[src/rtl/alu_pkg.sv]
// alu_pkg: encodings shared by alu_seq and its iterative datapath.
//   op_e    - operation select (ADD, SUB, MUL, DIV)
//   state_e - sequencer states (IDLE, RUN, DONE)
package alu_pkg;

    typedef enum logic [1:0] {
        OP_ADD = 2'b00,
        OP_SUB = 2'b01,
        OP_MUL = 2'b10,
        OP_DIV = 2'b11
    } op_e;

    typedef enum logic [1:0] {
        ST_IDLE = 2'b00,
        ST_RUN  = 2'b01,
        ST_DONE = 2'b10
    } state_e;

endpackage

[src/rtl/seq_muldiv.sv]
// seq_muldiv: one-bit-per-cycle multiply / divide engine.
//   clk, rst_n     - clock, synchronous active-low reset
//   load           - capture operands a, b and the mode is_div; clear counter
//   step           - perform one iteration
//   is_div         - 0: shift-add multiply (LSB first), 1: restoring divide
//   a, b           - operands (multiplier/dividend a, multiplicand/divisor b)
//   last           - the iteration being stepped this cycle is the W-th one
//   res_hi, res_lo - value the accumulator / shift register take at this edge
//                    (MUL: product high/low halves; DIV: remainder/quotient)
module seq_muldiv #(
    parameter int W = 8
) (
    input  logic         clk,
    input  logic         rst_n,
    input  logic         load,
    input  logic         step,
    input  logic         is_div,
    input  logic [W-1:0] a,
    input  logic [W-1:0] b,
    output logic         last,
    output logic [W-1:0] res_hi,
    output logic [W-1:0] res_lo
);

    localparam int CW = $clog2(W + 1);

    logic [W-1:0]  acc_reg, acc_next;
    logic [W-1:0]  sh_reg, sh_next;
    logic [W-1:0]  b_reg;
    logic          div_reg;
    logic [CW-1:0] cnt_reg;

    logic [W:0]    mul_sum;
    logic [W:0]    div_shift;

    assign last = (cnt_reg == CW'(W - 1));

    always_comb begin
        acc_next  = acc_reg;
        sh_next   = sh_reg;
        mul_sum   = {1'b0, acc_reg} + (sh_reg[0] ? {1'b0, b_reg} : {(W+1){1'b0}});
        div_shift = {acc_reg, sh_reg[W-1]};
        if (step) begin
            if (div_reg) begin
                // Remainder stays below the divisor, so the W-bit difference is exact.
                if (div_shift >= {1'b0, b_reg}) begin
                    acc_next = div_shift[W-1:0] - b_reg;
                    sh_next  = {sh_reg[W-2:0], 1'b1};
                end else begin
                    acc_next = div_shift[W-1:0];
                    sh_next  = {sh_reg[W-2:0], 1'b0};
                end
            end else begin
                // Add-then-shift right; the carry drops into the accumulator MSB.
                acc_next = mul_sum[W:1];
                sh_next  = {mul_sum[0], sh_reg[W-1:1]};
            end
        end
    end

    assign res_hi = acc_next;
    assign res_lo = sh_next;

    always_ff @(posedge clk) begin
        if (!rst_n) begin
            acc_reg <= '0;
            sh_reg  <= '0;
            b_reg   <= '0;
            div_reg <= 1'b0;
            cnt_reg <= '0;
        end else if (load) begin
            acc_reg <= '0;
            sh_reg  <= a;
            b_reg   <= b;
            div_reg <= is_div;
            cnt_reg <= '0;
        end else if (step) begin
            acc_reg <= acc_next;
            sh_reg  <= sh_next;
            cnt_reg <= cnt_reg + 1'b1;
        end
    end

endmodule

[src/rtl/alu_seq.sv]
// alu_seq: sequential ALU. ADD/SUB (and DIV by zero) finish one cycle after
// acceptance; MUL/DIV iterate W cycles in seq_muldiv first.
//   clk, rst_n  - clock, synchronous active-low reset
//   start       - request, sampled only in IDLE
//   op, sub_dir - operation select; sub_dir=1 computes B-A for SUB
//   A, B        - unsigned operands
//   busy, done  - state != IDLE, one-cycle result-valid pulse
//   y, rem      - result / DIV remainder (registered, held until next result)
//   neg, div0   - SUB sign, DIV-by-zero flag
module alu_seq import alu_pkg::*; #(
    parameter int W = 8
) (
    input  logic           clk,
    input  logic           rst_n,
    input  logic           start,
    input  logic [1:0]     op,
    input  logic           sub_dir,
    input  logic [W-1:0]   A,
    input  logic [W-1:0]   B,
    output logic           busy,
    output logic           done,
    output logic [2*W-1:0] y,
    output logic [W-1:0]   rem,
    output logic           neg,
    output logic           div0
);

    state_e       state_reg, state_next;
    op_e          op_reg;
    logic         load, step, last;
    logic [W-1:0] res_hi, res_lo;

    logic [W:0]   add_sum;
    logic [W:0]   sub_diff;
    logic [W-1:0] sub_mag;

    seq_muldiv #(.W(W)) u_muldiv (
        .clk    (clk),
        .rst_n  (rst_n),
        .load   (load),
        .step   (step),
        .is_div (op_e'(op) == OP_DIV),
        .a      (A),
        .b      (B),
        .last   (last),
        .res_hi (res_hi),
        .res_lo (res_lo)
    );

    // Single-cycle results come straight from the operands at acceptance.
    always_comb begin
        add_sum  = {1'b0, A} + {1'b0, B};
        sub_diff = sub_dir ? ({1'b0, B} - {1'b0, A}) : ({1'b0, A} - {1'b0, B});
        // Magnitude never exceeds 2^W-1, so W-bit negation is exact.
        sub_mag  = sub_diff[W] ? ({W{1'b0}} - sub_diff[W-1:0]) : sub_diff[W-1:0];
    end

    always_comb begin
        state_next = state_reg;
        load       = 1'b0;
        step       = 1'b0;
        case (state_reg)
            ST_IDLE: begin
                if (start) begin
                    load = 1'b1;
                    if (op_e'(op) == OP_MUL || (op_e'(op) == OP_DIV && B != '0))
                        state_next = ST_RUN;
                    else
                        state_next = ST_DONE;
                end
            end
            ST_RUN: begin
                step = 1'b1;
                if (last)
                    state_next = ST_DONE;
            end
            ST_DONE: state_next = ST_IDLE;
            default: state_next = ST_IDLE;
        endcase
    end

    always_ff @(posedge clk) begin
        if (!rst_n) begin
            state_reg <= ST_IDLE;
            op_reg    <= OP_ADD;
            y         <= '0;
            rem       <= '0;
            neg       <= 1'b0;
            div0      <= 1'b0;
        end else begin
            state_reg <= state_next;
            if (load)
                op_reg <= op_e'(op);
            if (load && state_next == ST_DONE) begin
                case (op_e'(op))
                    OP_ADD: begin
                        y    <= {{(W-1){1'b0}}, add_sum};
                        rem  <= '0;
                        neg  <= 1'b0;
                        div0 <= 1'b0;
                    end
                    OP_SUB: begin
                        y    <= {{W{1'b0}}, sub_mag};
                        rem  <= '0;
                        neg  <= sub_diff[W];
                        div0 <= 1'b0;
                    end
                    default: begin
                        // Only DIV by zero reaches DONE directly besides ADD/SUB.
                        y    <= {{W{1'b0}}, {W{1'b1}}};
                        rem  <= A;
                        neg  <= 1'b0;
                        div0 <= 1'b1;
                    end
                endcase
            end
            if (step && last) begin
                neg  <= 1'b0;
                div0 <= 1'b0;
                if (op_reg == OP_MUL) begin
                    y   <= {res_hi, res_lo};
                    rem <= '0;
                end else begin
                    y   <= {{W{1'b0}}, res_lo};
                    rem <= res_hi;
                end
            end
        end
    end

    assign busy = (state_reg != ST_IDLE);
    assign done = (state_reg == ST_DONE);

endmodule

[config.mk]
export PLATFORM = asap7
export DESIGN_NAME = alu_seq
export DESIGN_NICKNAME = d
export VERILOG_FILES = /design/src/rtl/alu_pkg.sv /design/src/rtl/seq_muldiv.sv /design/src/rtl/alu_seq.sv
export SDC_FILE = /design/constraint.sdc
export NUM_CORES = 1
export LEC_CHECK = 0
export BUFFER_PORTS_ARGS = -buffer_cell BUFx2_ASAP7_75t_R
export CORE_MARGIN = 1
export CORE_UTILIZATION = 49
export CORNER = BC
export CTS_CLUSTER_DIAMETER = 5
export DETAILED_ROUTE_END_ITERATION = 10
export HOLD_SLACK_MARGIN = 3.0
export PLACE_DENSITY = 0.72
export SETUP_SLACK_MARGIN = 40.0
export SLEW_MARGIN = 0
export SYNTH_ARGS = -nofsm -noshare
export SYNTH_HDL_FRONTEND = slang
export SYNTH_SLANG_ARGS = --single-unit
[constraint.sdc]
# times in ps, capacitances in fF
create_clock -name clk -period 320 [get_ports clk]
set_input_delay 32 -clock clk [delete_from_list [all_inputs] [get_ports clk]]
set_output_delay 32 -clock clk [all_outputs]
set_load 1 [all_outputs]
==> results.md, run 1 <==
- Post-synthesis xor/xnor area fraction: 10.2%
- CTS root buf: BUFx4
- Top Ports: 50
- FMAX: 3250 MHz
- Syn avg cell area: 0.119 µm²
- GR Overflow Total: 0
- Leak: 0.0563 µW
- Worst R2R Setup Slack: 12 ps
- Final Hold Viols: 0
- Reg2reg end: rem[4]
- Area contributors post-synth: DFFHQNx1 24%, OA211x2 6.2%, NAND2x1 6.0%
- Setup crit start kind: flop
- Fill count: 751
- Yosys top cell area share: 23.9%
- Worst Setup EP: rem[4]
- Reg2reg path depth: 14
- Layout cell share with drive strength beyond 1: 43.7%
- DR WL M4: 193 µm
- HPWL Detailed: 1.26 mm
- TritonCTS clock tree: built
- Area growth, synth to finish: 12.7%
- Final TNS setup: 0 ps
- Outcome: finished clean
- Crit path depth: 14
- Synth cell count leaders: 82 x INVx1, 59 x DFFHQNx1, 49 x NAND2x1
- CP Capture Type: flop
- Max clock buf depth: 2
- Main synth FF type: DFFHQNx1
- Vias in the first global route: 5,164
- Async S/R FF share, synth: 0%
- Critical path arrival: 347 ps
- Starting Density: 50.2%
- FP Rows: 44
- Vias per std cell: 7.33
- Setup Skew: 3.00 ps
- Seq/Total Area, Yosys: 23.9%
- Post-Route WL: 1.60 mm
- Most common cell in the netlist: INVx1
- Grt M2 use: 23.8%
- Clk sinks: 59
- Worst vdd ir: 0.00259 V
- Critical path's slowest cell: DFFHQNx1
- Number of stages on the worst hold path: 2
- Number of inserted diodes: 0
- Routability Congestion: 0.563
- Buffers & Inverters on Critical Path: 3
- Relative max-transition margin: 55.3%
- Crit-path cells: OR3x1 > FAx1 > INVx1 > FAx1 > INVx1 > AO21x1 > AO21x1 > OA21x2 > BUFx3 > XNOR2x2 > AO21x1 > OA22x2 > NOR2x1 > OA21x2
- Complex-gate fraction of the synthesized area: 30.7%
- Clock transition at the registers of the reported paths: 16 ps
- Max reg flops: 16
- Simple logic cell fraction of the synthesized area: 21.9%
- Global-route wire length before repair: 2.53 mm
- Yosys top cell by area: DFFHQNx1
- Crit path largest cell delay: 44 ps
- Final worst path period need: 308 ps
- Top delay family on crit path: compound AO/OA/AOI/OAI gates
- Largest net degree at the start of global routing: 47
- Pwr/cell area: 11,100 nW/µm²
- Gr usage total: 9.91%
- Pwr Total: 896 µW
- Routing usage on M4: 2.31%
- Yosys Warn Count: 1
- M3 wire len: 773 µm
- Post-synth cell types: 45
- Synth Instances: 606
- Data required, critical path: 359 ps
- Combinational family with the most area after synthesis: compound AO/OA/AOI/OAI gates
- Layout Nets: 703
- DR vias: 5,605
- Number of remaining DRC errors: 0
- Die area: 199 µm²
- Iteration-0 DRC Markers: 109
- GR Util M3: 19.9%
- HP Class: in -> reg
- Critical path class: reg -> reg
- Origin of the worst setup path: u_muldiv.sh_reg[0]
- Worst skew pair latency: 46 ps
- Most used cell, CP: AO21x1
- Number of I/O port buffers: 49
- H-tree depth: 3
- Hold Slack: 14.2 ps
- CP max FO: 4
- RSZ-0062 raised after global routing: true
- Setup violators final: 0
- Final Cycle Share: 96.2%
- Drt first pass iters: 4
- Worst Tran Pin Value: 143 ps
- Total CTS buffers: 9
- Adder-Cell Fraction of Synth Area: 4.38%
- Most flops, register: y
- Die height: 14.1 µm
- Worst reg2reg path startpoint: u_muldiv.sh_reg[0]
- DIE WIDTH: 14.1 µm
- Post-synthesis register bit count: 59
- Max cap viols: 0
- Synth Net Count: 637
- GR peak layer: M2
- Post-route ant nets: 0
- Core ar.: 143 µm²
- Slew Viols, Final: 0
- Wire per inst: 2.09 µm
- M2 wire length: 603 µm
- Cell area after synthesis: 71.9 µm²
-- power breakdown --
group	internal [µW]	switching, µW
Combinational	168	161
Clock	148	108
Sequential	300	11.3
-- metrics by stage --
step	instances	setup WS (ps)	area [µm²]	utilization [%]
after floorplan	606	-17.3	72.2	-
after global placement	736	0.156	77.7	54.3
after detailed placement	736	-5.35	77.7	54.3
after CTS	758	9.22	80.2	56.1
after global routing	765	3.56	81.0	56.6
final	765	12.2	81.0	56.6
-- repair_timing --
action	4_1_cts	5_1_grt
hold buffers	0	0
setup buffers	6	7
endpoints found under the hold margin	0	0
pin swaps	9	6
gates resized for setup	0	6
setup endpoints to repair	12	17
-- cell usage in the layout (no fill, tap or decap), types with 3 or more instances in the layout --
cell	netlist	routed
OA211x2	38	38
OR3x1	17	17
OAI21x1	13	13
INVx2	2	3
OR2x2	16	16
AO32x1	15	15
BUFx12	0	3
XOR2x1	4	4
AO31x2	4	4
AND3x1	24	24
XNOR2x1	5	5
DFFHQNx2	0	3
MAJx2	10	10
FAx1	9	9
XOR2x2	10	10
AO22x1	5	5
OA21x2	36	36
AND4x1	5	5
BUFx4	1	9
BUFx2	26	49
AO21x2	2	3
AO221x1	8	8
AND2x2	31	29
AOI21x1	9	9
DFFHQNx1	59	56
INVx1	82	81
NOR2x1	17	17
BUFx3	3	38
AND2x4	1	3
OAI22x1	4	4
OR4x1	9	9
OA31x2	3	3
XNOR2x2	26	26
NAND2x1	49	49
AO21x1	47	46
-- routing by layer --
metal,part of all wire [%],vias to the layer above
M1,-,2190
M2,38,3003
M3,48,383
M4,12,29
M5,1.8,0
M6,0,0
M7,0,-
-- layout make-up --
| class | instances | area, µm² | share of cell area (%) |
|---|---|---|---|
| multi-input cells | 430 | 48.4 | 59.8 |
| well taps | 88 | 2.57 | 3.17 |
| clock inverters | 2 | 0.146 | 0.180 |
| repair buffers | 88 | 7.04 | 8.69 |
| clock buffers | 14 | 1.85 | 2.29 |
| inverters | 84 | 3.72 | 4.59 |
| flip-flops and latches | 59 | 17.2 | 21.3 |
-- cell families after synthesis --
group	after synthesis
simple gates	174
buf+inv	117
fa+ha+maj	19
flops	59
xor+xnor	45
compound gates	192
-- worst min-delay path by stage --
stage / start / to / slack (ps)
3_5_place_dp: y[9] / y[9] / 36
5_1_grt: op[0] / op_reg[0] / 13
3_3_place_gp: y[9] / y[9] / 36
2_1_floorplan: y[9] / y[9] / 34
4_1_cts: op[0] / op_reg[0] / 13
6_report: op[0] / op_reg[0] / 14
-- worst reg2reg max path, stage delays in order, from the launching register on --
cell      delay (ps)
DFFHQNx1          44
OR3x1             30
FAx1              23
INVx1             17
FAx1              30
INVx1             13
AO21x1            17
AO21x1            15
OA21x2            15
BUFx3             15
XNOR2x2           18
AO21x1            14
OA22x2            23
NOR2x1            10
OA21x2            16
Power figures use the tool's default switching activity.
==> run 2, diff against run 1 <==
--- a/config.mk
+++ b/config.mk
@@ -13,7 +13,6 @@
 export DETAILED_ROUTE_END_ITERATION = 10
 export HOLD_SLACK_MARGIN = 3.0
 export PLACE_DENSITY = 0.72
-export SETUP_SLACK_MARGIN = 40.0
 export SLEW_MARGIN = 0
 export SYNTH_ARGS = -nofsm -noshare
 export SYNTH_HDL_FRONTEND = slang
==> run 2 against run 1 <==
  * Sequential share of layout area up 0.17 points
  * Hold slack about the same
  * Non-clock buffer count down 14
  * Clock skew down 0.36 ps
  * Total power up 7.1%
  * Cell area down 1.0%
  * First-iteration DRC count up 30%
  * Combinational power down 3%
  * Clock-buffer cell count unchanged
  * Maximum frequency down 2.1%
  * Critical path type unchanged
  * Critical endpoint is now u_muldiv.acc_reg[4]
==> results.md, run 2 (synthesis gave the netlist of run 1 again) <==
- Outcome: finished clean
- Most flops, register: y
- Final Cycle Share: 98.3%
- Worst skew pair latency: 46 ps
- TritonCTS clock tree: built
- Die height: 14.1 µm
- Vias per std cell: 7.56
- Setup Skew: 2.64 ps
- Worst reg2reg path startpoint: u_muldiv.sh_reg[0]
- Post-route ant nets: 0
- Reg2reg path depth: 14
- Die area: 199 µm²
- FP Rows: 44
- Post-Route WL: 1.60 mm
- Worst Setup EP: u_muldiv.acc_reg[4]
- Clock Power Share: 34.1%
- Layout cell share with drive strength beyond 1: 41.8%
- Clock transition at the registers of the reported paths: 16 ps
- Slew Viols, Final: 0
- Data required, critical path: 356 ps
- Vias in the first global route: 5,065
- H-tree depth: 3
- GR Overflow Total: 0
- FMAX: 3180 MHz
- Largest net degree at the start of global routing: 47
- Layout Nets: 689
- Internal: 671 µW
- CTS root buf: BUFx4
- Drt first pass iters: 3
- DP Worst Slack: -5.04 ps
- Total CTS buffers: 9
- CP max FO: 4
- Routability Congestion: 0.557
- Core ar.: 143 µm²
- Number of remaining DRC errors: 0
- HPWL Detailed: 1.26 mm
- Number of inserted diodes: 0
- Leak: 0.0550 µW
- Commonest non-fill, non-tap cell in the layout: INVx1
- Top Ports: 50
- DIE WIDTH: 14.1 µm
- Switching Share: 30.1%
- Global-route wire length before repair: 2.53 mm
- Most frequent cells in the layout: 82 x INVx1, 59 x DFFHQNx1, 49 x NAND2x1, 49 x BUFx2, 47 x AO21x1
- Worst vdd ir: 0.00379 V
- Clk sinks: 59
- Reg2reg end: u_muldiv.acc_reg[4]
- Origin of the worst setup path: u_muldiv.sh_reg[0]
- NetSw: 288 µW
- Gr usage total: 9.91%
- HP Class: in -> reg
- Iteration-0 DRC Markers: 142
- Max cap viols: 0
- Number of stages on the worst hold path: 2
- Hold Slack: 14.2 ps
- Hold buffers post-CTS: 0
- Worst R2R Setup Slack: 6 ps
- Starting Density: 50.2%
- Max clock buf depth: 2
- Final TNS setup: 0 ps
- Critical path arrival: 350 ps
- Max reg flops: 16
- Final worst path period need: 314 ps
- Area growth, synth to finish: 11.5%
- Combinational Power Share: 33.4%
- Wire per inst: 2.13 µm
- Setup crit start kind: flop
- DR vias: 5,677
- CP Capture Type: flop
- Number of I/O port buffers: 49
- Pwr/cell area: 12,000 nW/µm²
- Final Hold Viols: 0
- Seq pwr share: 32.5%
- Worst Tran Pin Value: 127 ps
- Worst Slack Setup Final: 5.53 ps
- Setup violators final: 0
- Relative max-transition margin: 60.4%
- Critical path class: reg -> reg
run 2: changes by cell type in the layout (fill, tap and decap cells not counted), sizes merged:
cell | previous run | this run
BUF | 102 | 88
run 2: stage by stage:
stage / cell area (µm²) / power, µW / util [%] / instances
2_1_floorplan: 72.0 / 594 / - / 606
3_3_place_gp: 77.2 / 638 / 53.9 / 731
3_5_place_dp: 77.2 / 640 / 53.9 / 731
4_1_cts: 79.8 / 957 / 55.8 / 747
5_1_grt: 80.2 / 979 / 56.0 / 751
6_report: 80.2 / 959 / 56.0 / 751
run 2: worst min path at each step:
stage / from / to / slack [ps]
floorplan: y[9] / y[9] / 34
global placement: y[9] / y[9] / 36
finish: op[0] / op_reg[0] / 14
detailed placement: y[12] / y[12] / 36
global route: op[0] / op_reg[0] / 13
CTS: op[0] / op_reg[0] / 13
run 2: cell type report:
type	instances	area (µm²)
Clock buffer	14	2.46
Clock inverter	2	0.175
Fill cell	780	62.9
Inverter	84	3.70
Multi-Input combinational cell	430	48.3
Sequential cell	59	17.2
Tap cell	88	2.57
Timing Repair Buffer	74	5.76
run 2: timing repair:
| item | CTS | global route |
|---|---|---|
| pin swaps | 1 | 9 |
| setup buffers | 0 | 4 |
| gates resized for setup | 0 | 0 |
| setup endpoints to repair | 1 | 3 |
| endpoints found under the hold margin | 0 | 0 |
run 2: power by group through the flow:
| stage | logic (µW) | clock network [µW] | registers (µW) |
|---|---|---|---|
| after floorplan | 274 | 0 | 320 |
| after global placement | 316 | 0 | 322 |
| after detailed placement | 318 | 0 | 322 |
| after CTS | 319 | 326 | 312 |
| after global routing | 332 | 334 | 313 |
| final | 320 | 327 | 312 |
run 2: per-layer routing:
metal	track usage [%]	up-vias	wire (µm)	share of wire, %
M3	19.5	380	766	48
M1	-	2163	-	-
M5	2.24	0	42	2.6
M2	24.2	3100	608	38
M4	2.00	34	184	11
M6	0	0	0	0
M7	0	-	0	0
run 2: worst max-delay path: stages, from the launching register on:
cell	delay [ps]
DFFHQNx1	45
OR3x1	29
FAx1	23
INVx1	19
FAx1	31
INVx1	13
AO21x1	18
AO21x1	15
OA21x2	16
BUFx3	14
XNOR2x2	18
AO21x1	14
OA22x2	24
BUFx3	16
NOR2x1	7
==> run 3, diff against run 2 <==
--- a/config.mk
+++ b/config.mk
@@ -11,8 +11,10 @@
 export CORNER = BC
 export CTS_CLUSTER_DIAMETER = 5
 export DETAILED_ROUTE_END_ITERATION = 10
+export GPL_TIMING_DRIVEN = 0
 export HOLD_SLACK_MARGIN = 3.0
 export PLACE_DENSITY = 0.72
+export SETUP_SLACK_MARGIN = 2.0
 export SLEW_MARGIN = 0
 export SYNTH_ARGS = -nofsm -noshare
 export SYNTH_HDL_FRONTEND = slang
==> run 3 against run 2 <==
  * Final cell count rose by 1.9%
  * Largest power group is now combinational cells
  * The flow now finishes with violations (setup timing)
  * First-iteration DRC count decreased by 11%
  * Sequential power is essentially flat
==> results.md, run 3 (synthesis gave the netlist of run 1 again) <==
- Outcome: complete, but fails checks
- Failing checks: setup timing
- DR vias: 5,779
- Largest net degree at the start of global routing: 11
- Core ar.: 143 µm²
- Reg2reg end: u_muldiv.acc_reg[6]
- Setup Skew: 2.89 ps
- Worst vdd ir: 0.00296 V
- Critical path class: reg -> reg
- RSZ-0062 raised after global routing: true
- Clk sinks: 59
- Global-route wire length before repair: 2.59 mm
- Max cap viols: 0
- Final Hold Viols: 0
- Number of remaining DRC errors: 0
- Worst Slack Setup Final: -3.45 ps
- Hold buffers post-CTS: 0
- Worst reg2reg path startpoint: u_muldiv.sh_reg[0]
- Max reg flops: 16
- Hold EP: state_reg[1]
- Pwr Total: 927 µW
- Seq pwr share: 33.7%
- Setup crit start kind: flop
- Layout Nets: 703
- Post-Route WL: 1.67 mm
- Drt first pass iters: 4
- Number of stages on the worst hold path: 2
- Max clock buf depth: 2
- GR Overflow Total: 0
- Commonest non-fill, non-tap cell in the layout: INVx1
- Clock transition at the registers of the reported paths: 16 ps
- Routability Congestion: 0.576
- Total CTS buffers: 9
- Critical path arrival: 367 ps
- Area growth, synth to finish: 12.8%
- Final worst path period need: 323 ps
- HPWL Detailed: 1.33 mm
- Worst R2R Setup Slack: -3 ps
- Worst skew pair latency: 46 ps
- Placement Cell Area: 77.7 µm²
- Hold Crit Start: rst_n
- Layout cell share with drive strength beyond 1: 43.3%
- DP Worst Slack: -43.9 ps
- Gr usage total: 10.3%
- Number of inserted diodes: 0
- TritonCTS clock tree: built
- Pwr/cell area: 11,400 nW/µm²
- CTS root buf: BUFx4
- Die height: 14.1 µm
- Most flops, register: y
- FMAX: 3090 MHz
- Reg2reg path depth: 14
- Setup violators final: 2
- Most frequent cells in the layout: 82 x INVx1, 69 x BUFx2, 58 x DFFHQNx1
- Die area: 199 µm²
- Wire per inst: 2.18 µm
- FP Rows: 44
- Finished Cell Area: 81.0 µm²
- Combinational Power Share: 35.0%
- Post-route ant nets: 0
- Internal: 647 µW
- Vias per std cell: 7.55
- Number of I/O port buffers: 44
- HP Class: in -> reg
- Worst Tran Pin Value: 66.5 ps
- DIE WIDTH: 14.1 µm
- Iteration-0 DRC Markers: 126
- Top Ports: 50
- Data required, critical path: 364 ps
- Clock Power Share: 31.4%
- Leak: 0.0559 µW
- Final Cycle Share: 101%
- Vias in the first global route: 5,199
- H-tree depth: 3
- Switching Share: 30.3%
- Starting Density: 50.2%
- Fill count: 764
- NetSw: 280 µW
- CP max FO: 4
- CP Capture Type: flop
- Relative max-transition margin: 79.2%
- Slew Viols, Final: 0
[run 3: changes by cell type in the layout (fill, tap and decap cells not counted), sizes merged]
cell and change:
BUF +15, INV -1
[run 3: timing repair]
item | CTS | global route
endpoints found under the setup margin | 11 | 5
resized for setup | 3 | 1
setup buffers | 9 | 3
pin swaps | 3 | 8
[run 3: worst max-delay path by stage]
| stage | to | start |
|---|---|---|
| after floorplan | u_muldiv.acc_reg[6] | u_muldiv.sh_reg[0] |
| after global placement | u_muldiv.acc_reg[6] | u_muldiv.sh_reg[0] |
| after detailed placement | u_muldiv.acc_reg[6] | u_muldiv.sh_reg[0] |
| after CTS | u_muldiv.acc_reg[6] | u_muldiv.sh_reg[0] |
| after global routing | u_muldiv.acc_reg[6] | u_muldiv.sh_reg[0] |
| final | u_muldiv.acc_reg[6] | u_muldiv.sh_reg[0] |
[run 3: worst max-delay path, cell delays in order (launching register included)]
cell and delay, ps:
DFFHQNx1 41, BUFx6f 17, OR3x1 25, FAx1 23
INVx1 18, FAx1 24, BUFx3 20, NAND2x1 7
MAJx2 20, OA21x2 20, OR4x1 25, AND4x1 13
XNOR2x2 18, AO21x1 19, OA211x2 29
[run 3: per-stage QoR]
stage,TNS [ps],util [%],hold slack (ps),std cells
floorplan,-45.6,-,34.4,606
global placement,-205,54.3,35.4,738
detailed placement,-240,54.3,36.0,738
CTS,-0.172,56.5,12.6,762
global route,-63.8,56.6,11.5,765
finish,-3.88,56.6,13.9,765
[run 3: cell type report]
class / instances / area, µm² / area share [%]
Timing Repair Buffer: 56 / 4.26 / 5.25
Inverter: 84 / 3.70 / 4.57
Buffer: 32 / 2.67 / 3.29
Clock inverter: 1 / 0.0729 / 0.0900
Multi-Input combinational cell: 430 / 48.3 / 59.6
Clock buffer: 15 / 2.25 / 2.77
Tap cell: 88 / 2.57 / 3.17
Sequential cell: 59 / 17.2 / 21.2
[run 3: routing by layer]
layer	GRT usage, %	share of wire (%)	vias to the layer above	wire (µm)
M1	-	-	2192	-
M2	23.8	37	3125	614
M3	21.4	50	414	830
M4	2.19	11	42	190
M5	2.18	1.9	6	31
M6	0	0.18	0	3
M7	0	0	-	0
[run 3: power groups by stage]
stage	registers [µW]	logic (µW)	clock network, µW
CTS	312	322	290
detailed placement	321	320	0
global route	313	336	299
floorplan	320	274	0
finish	312	324	291
global placement	321	318	0
